**config.mk**
```make
export PLATFORM = ihp-sg13g2
export DESIGN_NAME = pht_update_scheduler
export DESIGN_NICKNAME = d
export VERILOG_FILES = /design/src/rtl/pht_update_scheduler.sv
export SDC_FILE = /design/constraint.sdc
export NUM_CORES = 1
export LEC_CHECK = 0
export BUFFER_PORTS_ARGS = -buffer_cell sg13g2_buf_2
export CELL_PAD_IN_SITES_DETAIL_PLACEMENT = 0
export CELL_PAD_IN_SITES_GLOBAL_PLACEMENT = 1
export CORE_AREA = 20 20 239 242
export CTS_BUF_LIST = sg13g2_buf_8
export DETAILED_ROUTE_END_ITERATION = 16
export DIE_AREA = 0 0 259 262
export GPL_TIMING_DRIVEN = 1
export HOLD_SLACK_MARGIN = 0.05
export PLACE_DENSITY_LB_ADDON = 0.1
export RECOVER_POWER = 100
export SKIP_LAST_GASP = 1
export SLEW_MARGIN = 20
export SYNTH_ARGS = -nofsm -noshare
export SYNTH_HDL_FRONTEND = slang
export SYNTH_SLANG_ARGS = --single-unit
```
**constraint.sdc**
```tcl
create_clock -name clk -period 1.9 [get_ports clk]
set_input_delay 0.38 -clock clk [delete_from_list [all_inputs] [get_ports clk]]
set_output_delay 0.38 -clock clk [all_outputs]
set_load 0.02 [all_outputs]
```
**src/rtl/pht_update_scheduler.sv**
```systemverilog
// PHT write scheduler: runs the post-reset init sweep, then drains an in-order
// queue of resolved-branch counter updates onto bank-conflict-free write ports.
module pht_update_scheduler #(
  parameter int ENTRY_NUM   = 2048,
  parameter int ENTRY_WIDTH = 2,
  parameter int BANK_NUM    = 2,
  parameter int REQ_NUM     = 2,
  parameter int WRITE_NUM   = 2,
  parameter int QUEUE_DEPTH = 8,
  parameter int INIT_VALUE  = 2,
  localparam int INDEX_W    = $clog2(ENTRY_NUM),
  localparam int CNT_W      = $clog2(QUEUE_DEPTH) + 1
) (
  input  logic                                    clk,
  input  logic                                    rst,
  input  logic [REQ_NUM-1:0]                      updValid,
  input  logic [REQ_NUM-1:0][INDEX_W-1:0]         updIndex,
  input  logic [REQ_NUM-1:0][ENTRY_WIDTH-1:0]     updValue,
  output logic                                    ready,
  output logic [WRITE_NUM-1:0]                    phtWE,
  output logic [WRITE_NUM-1:0][INDEX_W-1:0]       phtWA,
  output logic [WRITE_NUM-1:0][ENTRY_WIDTH-1:0]   phtWV,
  output logic                                    initDone,
  output logic [CNT_W-1:0]                        queueCount,
  output logic [15:0]                             dropCount,
  output logic                                    dbg_state
);

  localparam int PTR_W  = $clog2(QUEUE_DEPTH);
  localparam int REQ_CW = $clog2(REQ_NUM + 1);
  localparam logic [INDEX_W-1:0] BANK_MASK = INDEX_W'(BANK_NUM - 1);

  typedef enum logic {ST_INIT, ST_RUN} state_e;

  state_e                 state_q, state_d;
  logic [INDEX_W-1:0]     init_idx_q, init_idx_d;
  logic [INDEX_W-1:0]     q_idx_q [QUEUE_DEPTH];
  logic [INDEX_W-1:0]     q_idx_d [QUEUE_DEPTH];
  logic [ENTRY_WIDTH-1:0] q_val_q [QUEUE_DEPTH];
  logic [ENTRY_WIDTH-1:0] q_val_d [QUEUE_DEPTH];
  logic [PTR_W-1:0]       head_q, head_d, tail_q, tail_d;
  logic [CNT_W-1:0]       count_q, count_d;
  logic [15:0]            drop_q, drop_d;

  logic [CNT_W-1:0]       n_enq, n_deq;
  logic [REQ_CW-1:0]      n_drop;
  logic [16:0]            drop_sum;
  logic                   blocked, conflict;
  logic [PTR_W-1:0]       rd_ptr, cmp_ptr, wr_ptr;

  // ready and initDone are forced low while rst is high, whatever the state.
  assign initDone   = !rst && (state_q == ST_RUN);
  assign ready      = initDone && (count_q <= CNT_W'(QUEUE_DEPTH - REQ_NUM));
  assign queueCount = count_q;
  assign dropCount  = drop_q;
  assign dbg_state  = (state_q == ST_RUN);

  always_comb begin
    state_d    = state_q;
    init_idx_d = init_idx_q;
    case (state_q)
      ST_INIT: begin
        init_idx_d = init_idx_q + INDEX_W'(1);
        if (init_idx_q == INDEX_W'(ENTRY_NUM - 1)) state_d = ST_RUN;
      end
      default: state_d = ST_RUN;
    endcase
  end

  // Write ports: port k takes head+k only while every lower port issued and
  // no entry already issued this cycle sits in the same bank.
  always_comb begin
    phtWE   = '0;
    phtWA   = '0;
    phtWV   = '0;
    n_deq   = '0;
    rd_ptr  = '0;
    cmp_ptr = '0;
    conflict = 1'b0;
    blocked = rst || (state_q != ST_RUN);
    if (!rst && state_q == ST_INIT) begin
      phtWE[0] = 1'b1;
      phtWA[0] = init_idx_q;
      phtWV[0] = ENTRY_WIDTH'(INIT_VALUE);
    end
    for (int k = 0; k < WRITE_NUM; k++) begin
      rd_ptr   = head_q + PTR_W'(k);
      conflict = 1'b0;
      for (int j = 0; j < k; j++) begin
        cmp_ptr = head_q + PTR_W'(j);
        if ((q_idx_q[cmp_ptr] & BANK_MASK) == (q_idx_q[rd_ptr] & BANK_MASK)) conflict = 1'b1;
      end
      if (!blocked && (CNT_W'(k) < count_q) && !conflict) begin
        phtWE[k] = 1'b1;
        phtWA[k] = q_idx_q[rd_ptr];
        phtWV[k] = q_val_q[rd_ptr];
        n_deq    = n_deq + CNT_W'(1);
      end else begin
        blocked = 1'b1;
      end
    end
  end

  // Enqueue compacts valid ports into consecutive tail slots.
  always_comb begin
    q_idx_d = q_idx_q;
    q_val_d = q_val_q;
    n_enq   = '0;
    n_drop  = '0;
    wr_ptr  = '0;
    for (int i = 0; i < REQ_NUM; i++) begin
      if (updValid[i]) begin
        if (ready) begin
          wr_ptr          = tail_q + PTR_W'(n_enq);
          q_idx_d[wr_ptr] = updIndex[i];
          q_val_d[wr_ptr] = updValue[i];
          n_enq           = n_enq + CNT_W'(1);
        end else begin
          n_drop = n_drop + REQ_CW'(1);
        end
      end
    end
    tail_d   = tail_q + PTR_W'(n_enq);
    head_d   = head_q + PTR_W'(n_deq);
    count_d  = count_q + n_enq - n_deq;
    drop_sum = {1'b0, drop_q} + 17'(n_drop);
    drop_d   = drop_sum[16] ? 16'hFFFF : drop_sum[15:0];
  end

  always_ff @(posedge clk) begin
    if (rst) begin
      state_q    <= ST_INIT;
      init_idx_q <= '0;
      head_q     <= '0;
      tail_q     <= '0;
      count_q    <= '0;
      drop_q     <= '0;
    end else begin
      state_q    <= state_d;
      init_idx_q <= init_idx_d;
      head_q     <= head_d;
      tail_q     <= tail_d;
      count_q    <= count_d;
      drop_q     <= drop_d;
    end
  end

  // Queue payload needs no reset: occupancy alone decides what is live.
  always_ff @(posedge clk) begin
    q_idx_q <= q_idx_d;
    q_val_q <= q_val_d;
  end

endmodule

```
==> impl_metrics.ini, run 1 <==
[die]
die_y_um = 262
die_w_um = 259
coreArea_mm2 = 0.0479
io-pin-count = 81
initial_core_util_pct = 34.5
taps = 0
dieArea_mm2 = 0.0679
rows = 58

[route]
first_iter_violations = 321
route.detailed.drc = 0
post_drt_via_cell_ratio = 6.17
num_vias = 7966
drt_first_pass_iters = 5
wirelength_um = 43500
antenna_left = 0
routedWlPerCell_um = 33.7

[cts]
path_clk_slew_ns = 0.03
cts-root-buf = buf_8
cts_max_path_buffers = 3
htree_levels = 5
cts_tree = built
cts.sinks = 142
numCtsBuffers = 49
insertion_delay_ns = 0.30
hold_buffers = 0

[cells_and_area]
fin_cells = 1292
seqCellArea_mm2 = 0.00696
n_antenna_cell = 0
nNetsFinal = 1310
multi_input_area_mm2 = 0.00854
drive_gt1_share_pct = 17.1
synthToLayoutAreaGrowth_pct = 21.5
fillers = 3038
post-route-util_pct = 41.9

[setup_path]
crit_chain = buf_4, buf_4, mux4_1, a21oi_2, o21ai_1, buf_2
cp.required_ns = 1.52
slowest_stage = mux4_1
crit_family = buffers and inverters
cp_max_fo = 8
worstSetupPathType = register to output port
worstPathArrival_ns = 1.48
path_common_cell = buf_4
crit_buf_inv = 3
worst_path_largest_cell_delay_ns = 0.28
critPathLaunchType = register
cp-end-kind = output port

[global_routing]
antenna_found_initial = 0
grt_pass1_vias = 8245
grt_pass1_wl_um = 63500
overflow = 0
grt_max_degree = 17
grt_use_total_pct = 8.43

[status]
violations = fanout limit
status = finished, violations left

[synth]
postSynthCellCount = 967
ys_types = 41
ys_seq_area_share_pct = 42.1
synth_area_leaders = dfrbpq_1, mux4_1, a22oi_1
yosysWarnings = 1
yosys.cell_count.top_type = dfrbpq_1
ys.flop_type = dfrbpq_1
yosysTopAreaCell = dfrbpq_1
syn_area_per_cell_um2 = 17.1
synth_commonest_cells = dfrbpq_1, nand2_1, a22oi_1, nor2_1, buf_1
ys_seq_elements = 142
synth.cell_area_mm2 = 0.0165
synth_top_area_share_pct = 42.1

[sta]
tightest_slew_ns = 0.346
hold_viol = 0
finalSetupViolations = 0
timing.setup.tns_ns = 0
period_minus_slack_ns = 1.86
skew_ns = 0.00695
max_slew_margin_pct = 86.2
rsz0062_at_grt = true
timing.fmax_mhz = 537
drv_fanout = 1
finalMaxSlewViolations = 0
fin_crit_sh_pct = 98.0

[power_and_ir_drop]
p_leak_nw = 1820
total_power_mw = 7.53
power.density_mw_per_mm2 = 375
ir_drop_mv = 8.46

[hold_path]
holdCritPathClass = register to register

[placement]
gp_congestion = 0.484
dp_hpwl_um = 33400
port_buffers = 80
dpl.cell_count = 1216

[job]
maxCapViolCount = 0
[routing by layer]
layer	up-vias	wire length (um)	track usage (%)
Metal1	4111	-	-
Metal2	3722	21800	19.3
Metal3	133	20900	14.6
Metal4	0	891	0.158
Metal5	-	0	0
[cell families after synthesis]
kind of cell / after synthesis / share of synthesized area [%]
and+or+nand+nor: 330 / 17.3
AOI/OAI and AO/OA: 237 / 15.1
DFF: 142 / 42.1
buffers and inverters: 134 / 6.56
muxes: 87 / 15.7
xor gates and xnor gates: 36 / 3.16
other: 1 / 0.0440
[report_power, final]
part | internal, mW | switching [mW]
Sequential | 4.14 | 0.0541
Clock | 1.91 | 1.05
Combinational | 0.166 | 0.209
Total | 6.22 | 1.31
[area by class of cell]
type	count	area share, %
clock buffers	49	5.76
clock inverters	14	0.380
inverters	37	1.02
multi-input cells	690	42.6
flip-flops and latches	142	34.7
tie cells	142	5.14
repair buffers	218	10.4
[cell usage in the layout, fill, tap and decap left out, drive strengths merged, types with 6 or more instances in the layout]
master    n
and2     18
mux4     51
o21ai    65
mux2     36
dfrbpq  142
nor2b    26
xor2     12
buf     267
nand2   140
nand2b   11
a21oi    48
nor3     14
a22oi    85
nor4      6
tiehi   142
a21o     14
xnor2    24
a221oi   25
or2       7
nand3     7
inv      51
nor2     83
[tightest hold or removal path: cells and delay by family, from the launching register on]
| kind | cells | cell delay [ns] |
|---|---|---|
| flops | 1 | 0.18 |
| simple gates | 2 | 0.08 |
[repair_timing]
action / 4_1_cts / 5_1_grt
endpoints found under the setup margin: 25 / 24
pin swaps: 0 / 4
hold endpoints to repair: 0 / 0
setup buffers: 7 / 6
resized for setup: 27 / 21
[path summary, 6_finish.rpt]
path / from / endpoint / cells past startpoint / slack, ns
min: q_idx_q[22] / q_idx_q[22] / 2 / 0.29
min reg2reg: q_idx_q[22] / q_idx_q[22] / 2 / 0.29
max reg2reg: queueCount[1] / q_idx_q[6] / 8 / 0.18
max: head_q[0] / phtWA[10] / 6 / 0.04
[registers in the layout (all words and copies together), names as in the netlist]
| name | count |
|---|---|
| init_idx_q | 11 |
| queueCount | 4 |
| tail_q | 3 |
| q_val_q | 16 |
| head_q | 3 |
| dropCount | 16 |
| q_idx_q | 88 |
| dbg_state | 1 |
[metrics by stage]
stage | instance area (um2) | setup slack [ns] | hold WS, ns
2_1_floorplan | 17500 | 0.139 | 0.260
3_3_place_gp | 18500 | 0.0545 | 0.285
3_5_place_dp | 18500 | 0.0302 | 0.287
4_1_cts | 19900 | -0.00295 | 0.286
5_1_grt | 20100 | -0.0645 | 0.292
6_report | 20100 | 0.0382 | 0.290
Note: power is estimated with default switching activity, not from simulation.
==> run 2, diff against run 1 <==
clock period = 2.15 ns   (was 1.9 ns; I/O delays follow)
==> run 2 against run 1 <==
  * Flip-flop and latch count is the same
  * Power shrank 12%
  * Routed wire length shrank 3.0%
  * Global-route usage shrank 0.20 points
  * Sequential share of layout area grew 0.79 points
  * The run still ends with fanout limit unresolved
  * Die area is the same
  * Critical path depth grew 1
==> impl_metrics.ini, run 2 (synthesis results as in run 1) <==
[sta]
skew_ns = 0.00719
drv_fanout = 1
timing.fmax_mhz = 497
layout_setup_ws_ns = 0.138
timing.setup.tns_ns = 0
hold_viol = 0
max_slew_margin_pct = 87.2
finalMaxSlewViolations = 0
finalSetupViolations = 0
rsz0062_at_grt = true
tightest_slew_ns = 0.321
period_minus_slack_ns = 2.01
fin_crit_sh_pct = 93.6

[global_routing]
grt_pass1_wl_um = 62500
overflow = 0
grt_pass1_vias = 8366
grt_max_degree = 17
grt_use_total_pct = 8.23
antenna_found_initial = 0

[cells_and_area]
drive_gt1_share_pct = 14.6
nNetsFinal = 1295
largest_reg_flops = 88
fin_area_mm2 = 0.0196
final_cell_mix = tiehi, dfrbpq_1, buf_1
layout_commonest_cell = tiehi
regMostFlops = q_idx_q
synthToLayoutAreaGrowth_pct = 18.7
seqCellArea_mm2 = 0.00696
fillers = 3065
multi_input_area_mm2 = 0.00850
n_antenna_cell = 0

[setup_path]
crit_end = phtWA[12]
r2r_setup_slack_ns = 0.30
slowest_stage = dfrbpq_2
worst_path_largest_cell_delay_ns = 0.25
r2r-start = dbg_state
critPathLaunchType = register
reg2reg_depth = 8
crit_buf_inv = 4
worstReg2RegEnd = q_idx_q[2]
cp_max_fo = 8
path_common_cell = buf_2
cp.required_ns = 1.72
crit_family = buffers and inverters
cp-end-kind = output port
crit_chain = buf_2, buf_2, xor2_1, buf_2, nand2_1, a21oi_1, buf_2
crit_start = head_q[2]
worstSetupPathType = register to output port
cp.depth = 7
worstPathArrival_ns = 1.58

[die]
die_y_um = 262
taps = 0
dieArea_mm2 = 0.0679
rows = 58
coreArea_mm2 = 0.0479
die_w_um = 259
io-pin-count = 81
initial_core_util_pct = 34.5

[power_and_ir_drop]
p_leak_nw = 1840
ir_drop_mv = 14.4
power.density_mw_per_mm2 = 339

[status]
status = finished, violations left
violations = fanout limit

[route]
antenna_left = 0
post_drt_via_cell_ratio = 6.10
drt_first_pass_iters = 5
wirelength_um = 42200
route.detailed.drc = 0
routedWlPerCell_um = 33.1
first_iter_violations = 380
num_vias = 7793

[cts]
cts-root-buf = buf_8
path_clk_slew_ns = 0.02
insertion_delay_ns = 0.30
htree_levels = 5
cts_max_path_buffers = 3
cts_tree = built
hold_buffers = 0
numCtsBuffers = 49
cts.sinks = 142

[placement]
port_buffers = 80
dp_hpwl_um = 33400
gp_congestion = 0.484
place_area_mm2 = 0.0183
preCtsSetupSlack_ns = 0.115

[hold_path]
holdCritPathClass = register to register

[job]
maxCapViolCount = 0
-- run 2: layout make-up --
type / count / area share [%]
clock buffer: 49 / 5.89
timing repair buffer: 203 / 8.58
sequential: 142 / 35.5
multi-input combinational: 690 / 43.3
inverter: 37 / 1.04
tie: 142 / 5.26
clock inverter: 14 / 0.389
-- run 2: repair_timing --
action                                  CTS  global route
pin swaps                                 0             0
setup buffers                             0             4
endpoints found under the setup margin   18            17
gates resized for setup                   5            13
-- run 2: tightest hold or removal path: stages (launching register included) --
cell and delay (ns):
dfrbpq_1 0.18, nand2_1 0.03, nand2_1 0.04
-- run 2: per-stage QoR --
stage               hold slack (ns)  std cells  utilization [%]  power, mW
CTS                           0.288       1273             40.9       6.68
finish                        0.283       1277             41.0       6.64
global placement              0.275       1210             38.3       4.06
global route                  0.299       1277             41.0       6.86
detailed placement            0.281       1210             38.3       4.06
floorplan                     0.260       1108                -       3.94
-- run 2: how the worst min path moves through the flow --
stage                      startpoint           to  depth (start not counted)
after floorplan           q_idx_q[66]  q_idx_q[66]                          2
after global placement    q_idx_q[22]  q_idx_q[22]                          2
after detailed placement  q_idx_q[22]  q_idx_q[22]                          2
after CTS                 q_idx_q[22]  q_idx_q[22]                          2
after global routing      q_idx_q[22]  q_idx_q[22]                          2
final                     q_idx_q[22]  q_idx_q[22]                          2
-- run 2: metal layers --
metal   global-route usage, %  wire [um]
Metal2                   18.1      20400
Metal3                   14.9      21000
Metal4                 0.0505        865
Metal5                      0          0
-- run 2: report_power, final --
part,switching (mW),internal [mW]
logic,0.178,0.140
registers,0.0494,3.66
clock network,0.931,1.69
==> run 3, diff against run 2 <==
CELL_PAD_IN_SITES_DETAIL_PLACEMENT = default   (was 0)
CELL_PAD_IN_SITES_GLOBAL_PLACEMENT = default   (was 1)
CTS_CLUSTER_SIZE = 5   (was default)
PLACE_DENSITY_LB_ADDON = default   (was 0.1)
==> run 3 against run 2 <==
  * The run still ends with fanout limit unresolved
  * Die area is the same
  * Clock power barely moved
  * Global-route usage down 0.41 points
  * Routed wire length down 4.1%
  * First-iteration DRC count up 27%
  * Critical path depth unchanged
  * Sequential share of layout area is 0.066 points higher
  * Design area is 0.19% lower
==> impl_metrics.ini, run 3 (synthesis results as in run 1) <==
[placement]
gp_congestion = 0.489
dp_hpwl_um = 31300
port_buffers = 80

[cts]
cts_max_path_buffers = 3
htree_levels = 5
cts.sinks = 142
cts-root-buf = buf_8
path_clk_slew_ns = 0.02
cts_tree = built
insertion_delay_ns = 0.31
numCtsBuffers = 49
hold_buffers = 0

[setup_path]
worstPathArrival_ns = 1.64
worstSetupPathType = register to output port
worst_path_largest_cell_delay_ns = 0.25
crit_buf_inv = 3
slowest_stage = xnor2_1
crit_family = buffers and inverters
critPathLaunchType = register
cp_max_fo = 7
cp-end-kind = output port
cp.required_ns = 1.72
crit_chain = buf_2, nand2_1, xnor2_1, buf_1, nand2_1, a21oi_2, buf_2

[sta]
period_minus_slack_ns = 2.07
skew_ns = 0.0173
timing.fmax_mhz = 483
tightest_slew_ns = 0.335
finalMaxSlewViolations = 0
finalSetupViolations = 0
holdWs_ns = 0.280
max_slew_margin_pct = 86.6
hold_viol = 0
fin_crit_sh_pct = 96.2
drv_fanout = 1

[power_and_ir_drop]
power.density_mw_per_mm2 = 338
ir_drop_mv = 8.72
total_power_mw = 6.61
p_leak_nw = 1850

[route]
drt_first_pass_iters = 4
antenna_left = 0
first_iter_violations = 481
wirelength_um = 40500
num_vias = 8050
post_drt_via_cell_ratio = 6.35
routedWlPerCell_um = 31.9
route.detailed.drc = 0

[die]
die_y_um = 262
taps = 0
coreArea_mm2 = 0.0479
io-pin-count = 81
die_w_um = 259
initial_core_util_pct = 34.5
rows = 58
dieArea_mm2 = 0.0679

[cells_and_area]
n_antenna_cell = 0
regMostFlops = q_idx_q
final_cell_mix = tiehi, dfrbpq_1, buf_1
nNetsFinal = 1286
synthToLayoutAreaGrowth_pct = 18.5
layout_commonest_cell = tiehi
drive_gt1_share_pct = 14.5
fillers = 2977
largest_reg_flops = 88

[global_routing]
grt_max_degree = 17
antenna_found_initial = 0
overflow = 0
grt_use_metal2_pct = 18.4
busiest_layer = Metal2
grt_pass1_vias = 8208
grt_use_total_pct = 7.82
use_metal4_pct = 0.107
use_metal3_pct = 13.2
grt_pass1_wl_um = 60500

[status]
status = finished, violations left
violations = fanout limit

[hold_path]
holdCritPathClass = register to register

[job]
maxCapViolCount = 0
[run 3: layout make-up]
cell class / instances / area [um2] / share of cell area, %
inverters: 37 / 201 / 1.03
multi-input cells: 690 / 8490 / 43.4
tie cells: 142 / 1030 / 5.27
clock buffers: 49 / 1160 / 5.90
flip-flops and latches: 142 / 6960 / 35.6
clock inverters: 14 / 76.2 / 0.389
repair buffers: 194 / 1650 / 8.45
[run 3: where the power goes]
group	switching (mW)	internal, mW	total [mW]
logic	0.177	0.138	0.315
clock network	0.906	1.69	2.59
registers	0.0466	3.66	3.71
total	1.13	5.48	6.61
[run 3: routing by layer]
layer	routed length (um)	vias to the layer above
Metal1	-	4063
Metal2	20500	3808
Metal3	19000	177
Metal4	1040	2
Metal5	6	-
[run 3: metrics by stage]
stage / std cells / TNS (ns) / utilization, % / instance area [um2] / worst slack (ns)
after global routing: 1268 / -0.000439 / 40.9 / 19600 / -0.000439
after global placement: 1202 / 0 / 38.3 / 18300 / 0.188
after detailed placement: 1202 / 0 / 38.3 / 18300 / 0.172
after CTS: 1265 / 0 / 40.9 / 19600 / 0.00449
after floorplan: 1108 / 0 / - / 17500 / 0.339
final: 1268 / 0 / 40.9 / 19600 / 0.0812
[run 3: final timing paths]
kind            startpoint           end  slack, ns  cells after the start
min reg2reg    q_idx_q[22]   q_idx_q[22]       0.28                      2
max reg2reg  queueCount[2]  dropCount[5]       0.39                      8
max              head_q[0]      phtWV[3]       0.08                      7
min            q_idx_q[22]   q_idx_q[22]       0.28                      2
[run 3: timing repair]
| action | 4_1_cts | 5_1_grt |
|---|---|---|
| pin swaps | 0 | 1 |
| resized for setup | 5 | 6 |
| setup buffers | 0 | 3 |
| endpoints found under the setup margin | 19 | 17 |
[run 3: worst reg2reg max path, delay by kind of cell, from the launching register on]
| kind | cells | stage delay (ns) |
|---|---|---|
| simple gates | 5 | 0.98 |
| buf+inv | 2 | 0.30 |
| flops | 1 | 0.26 |
| compound gates | 1 | 0.09 |
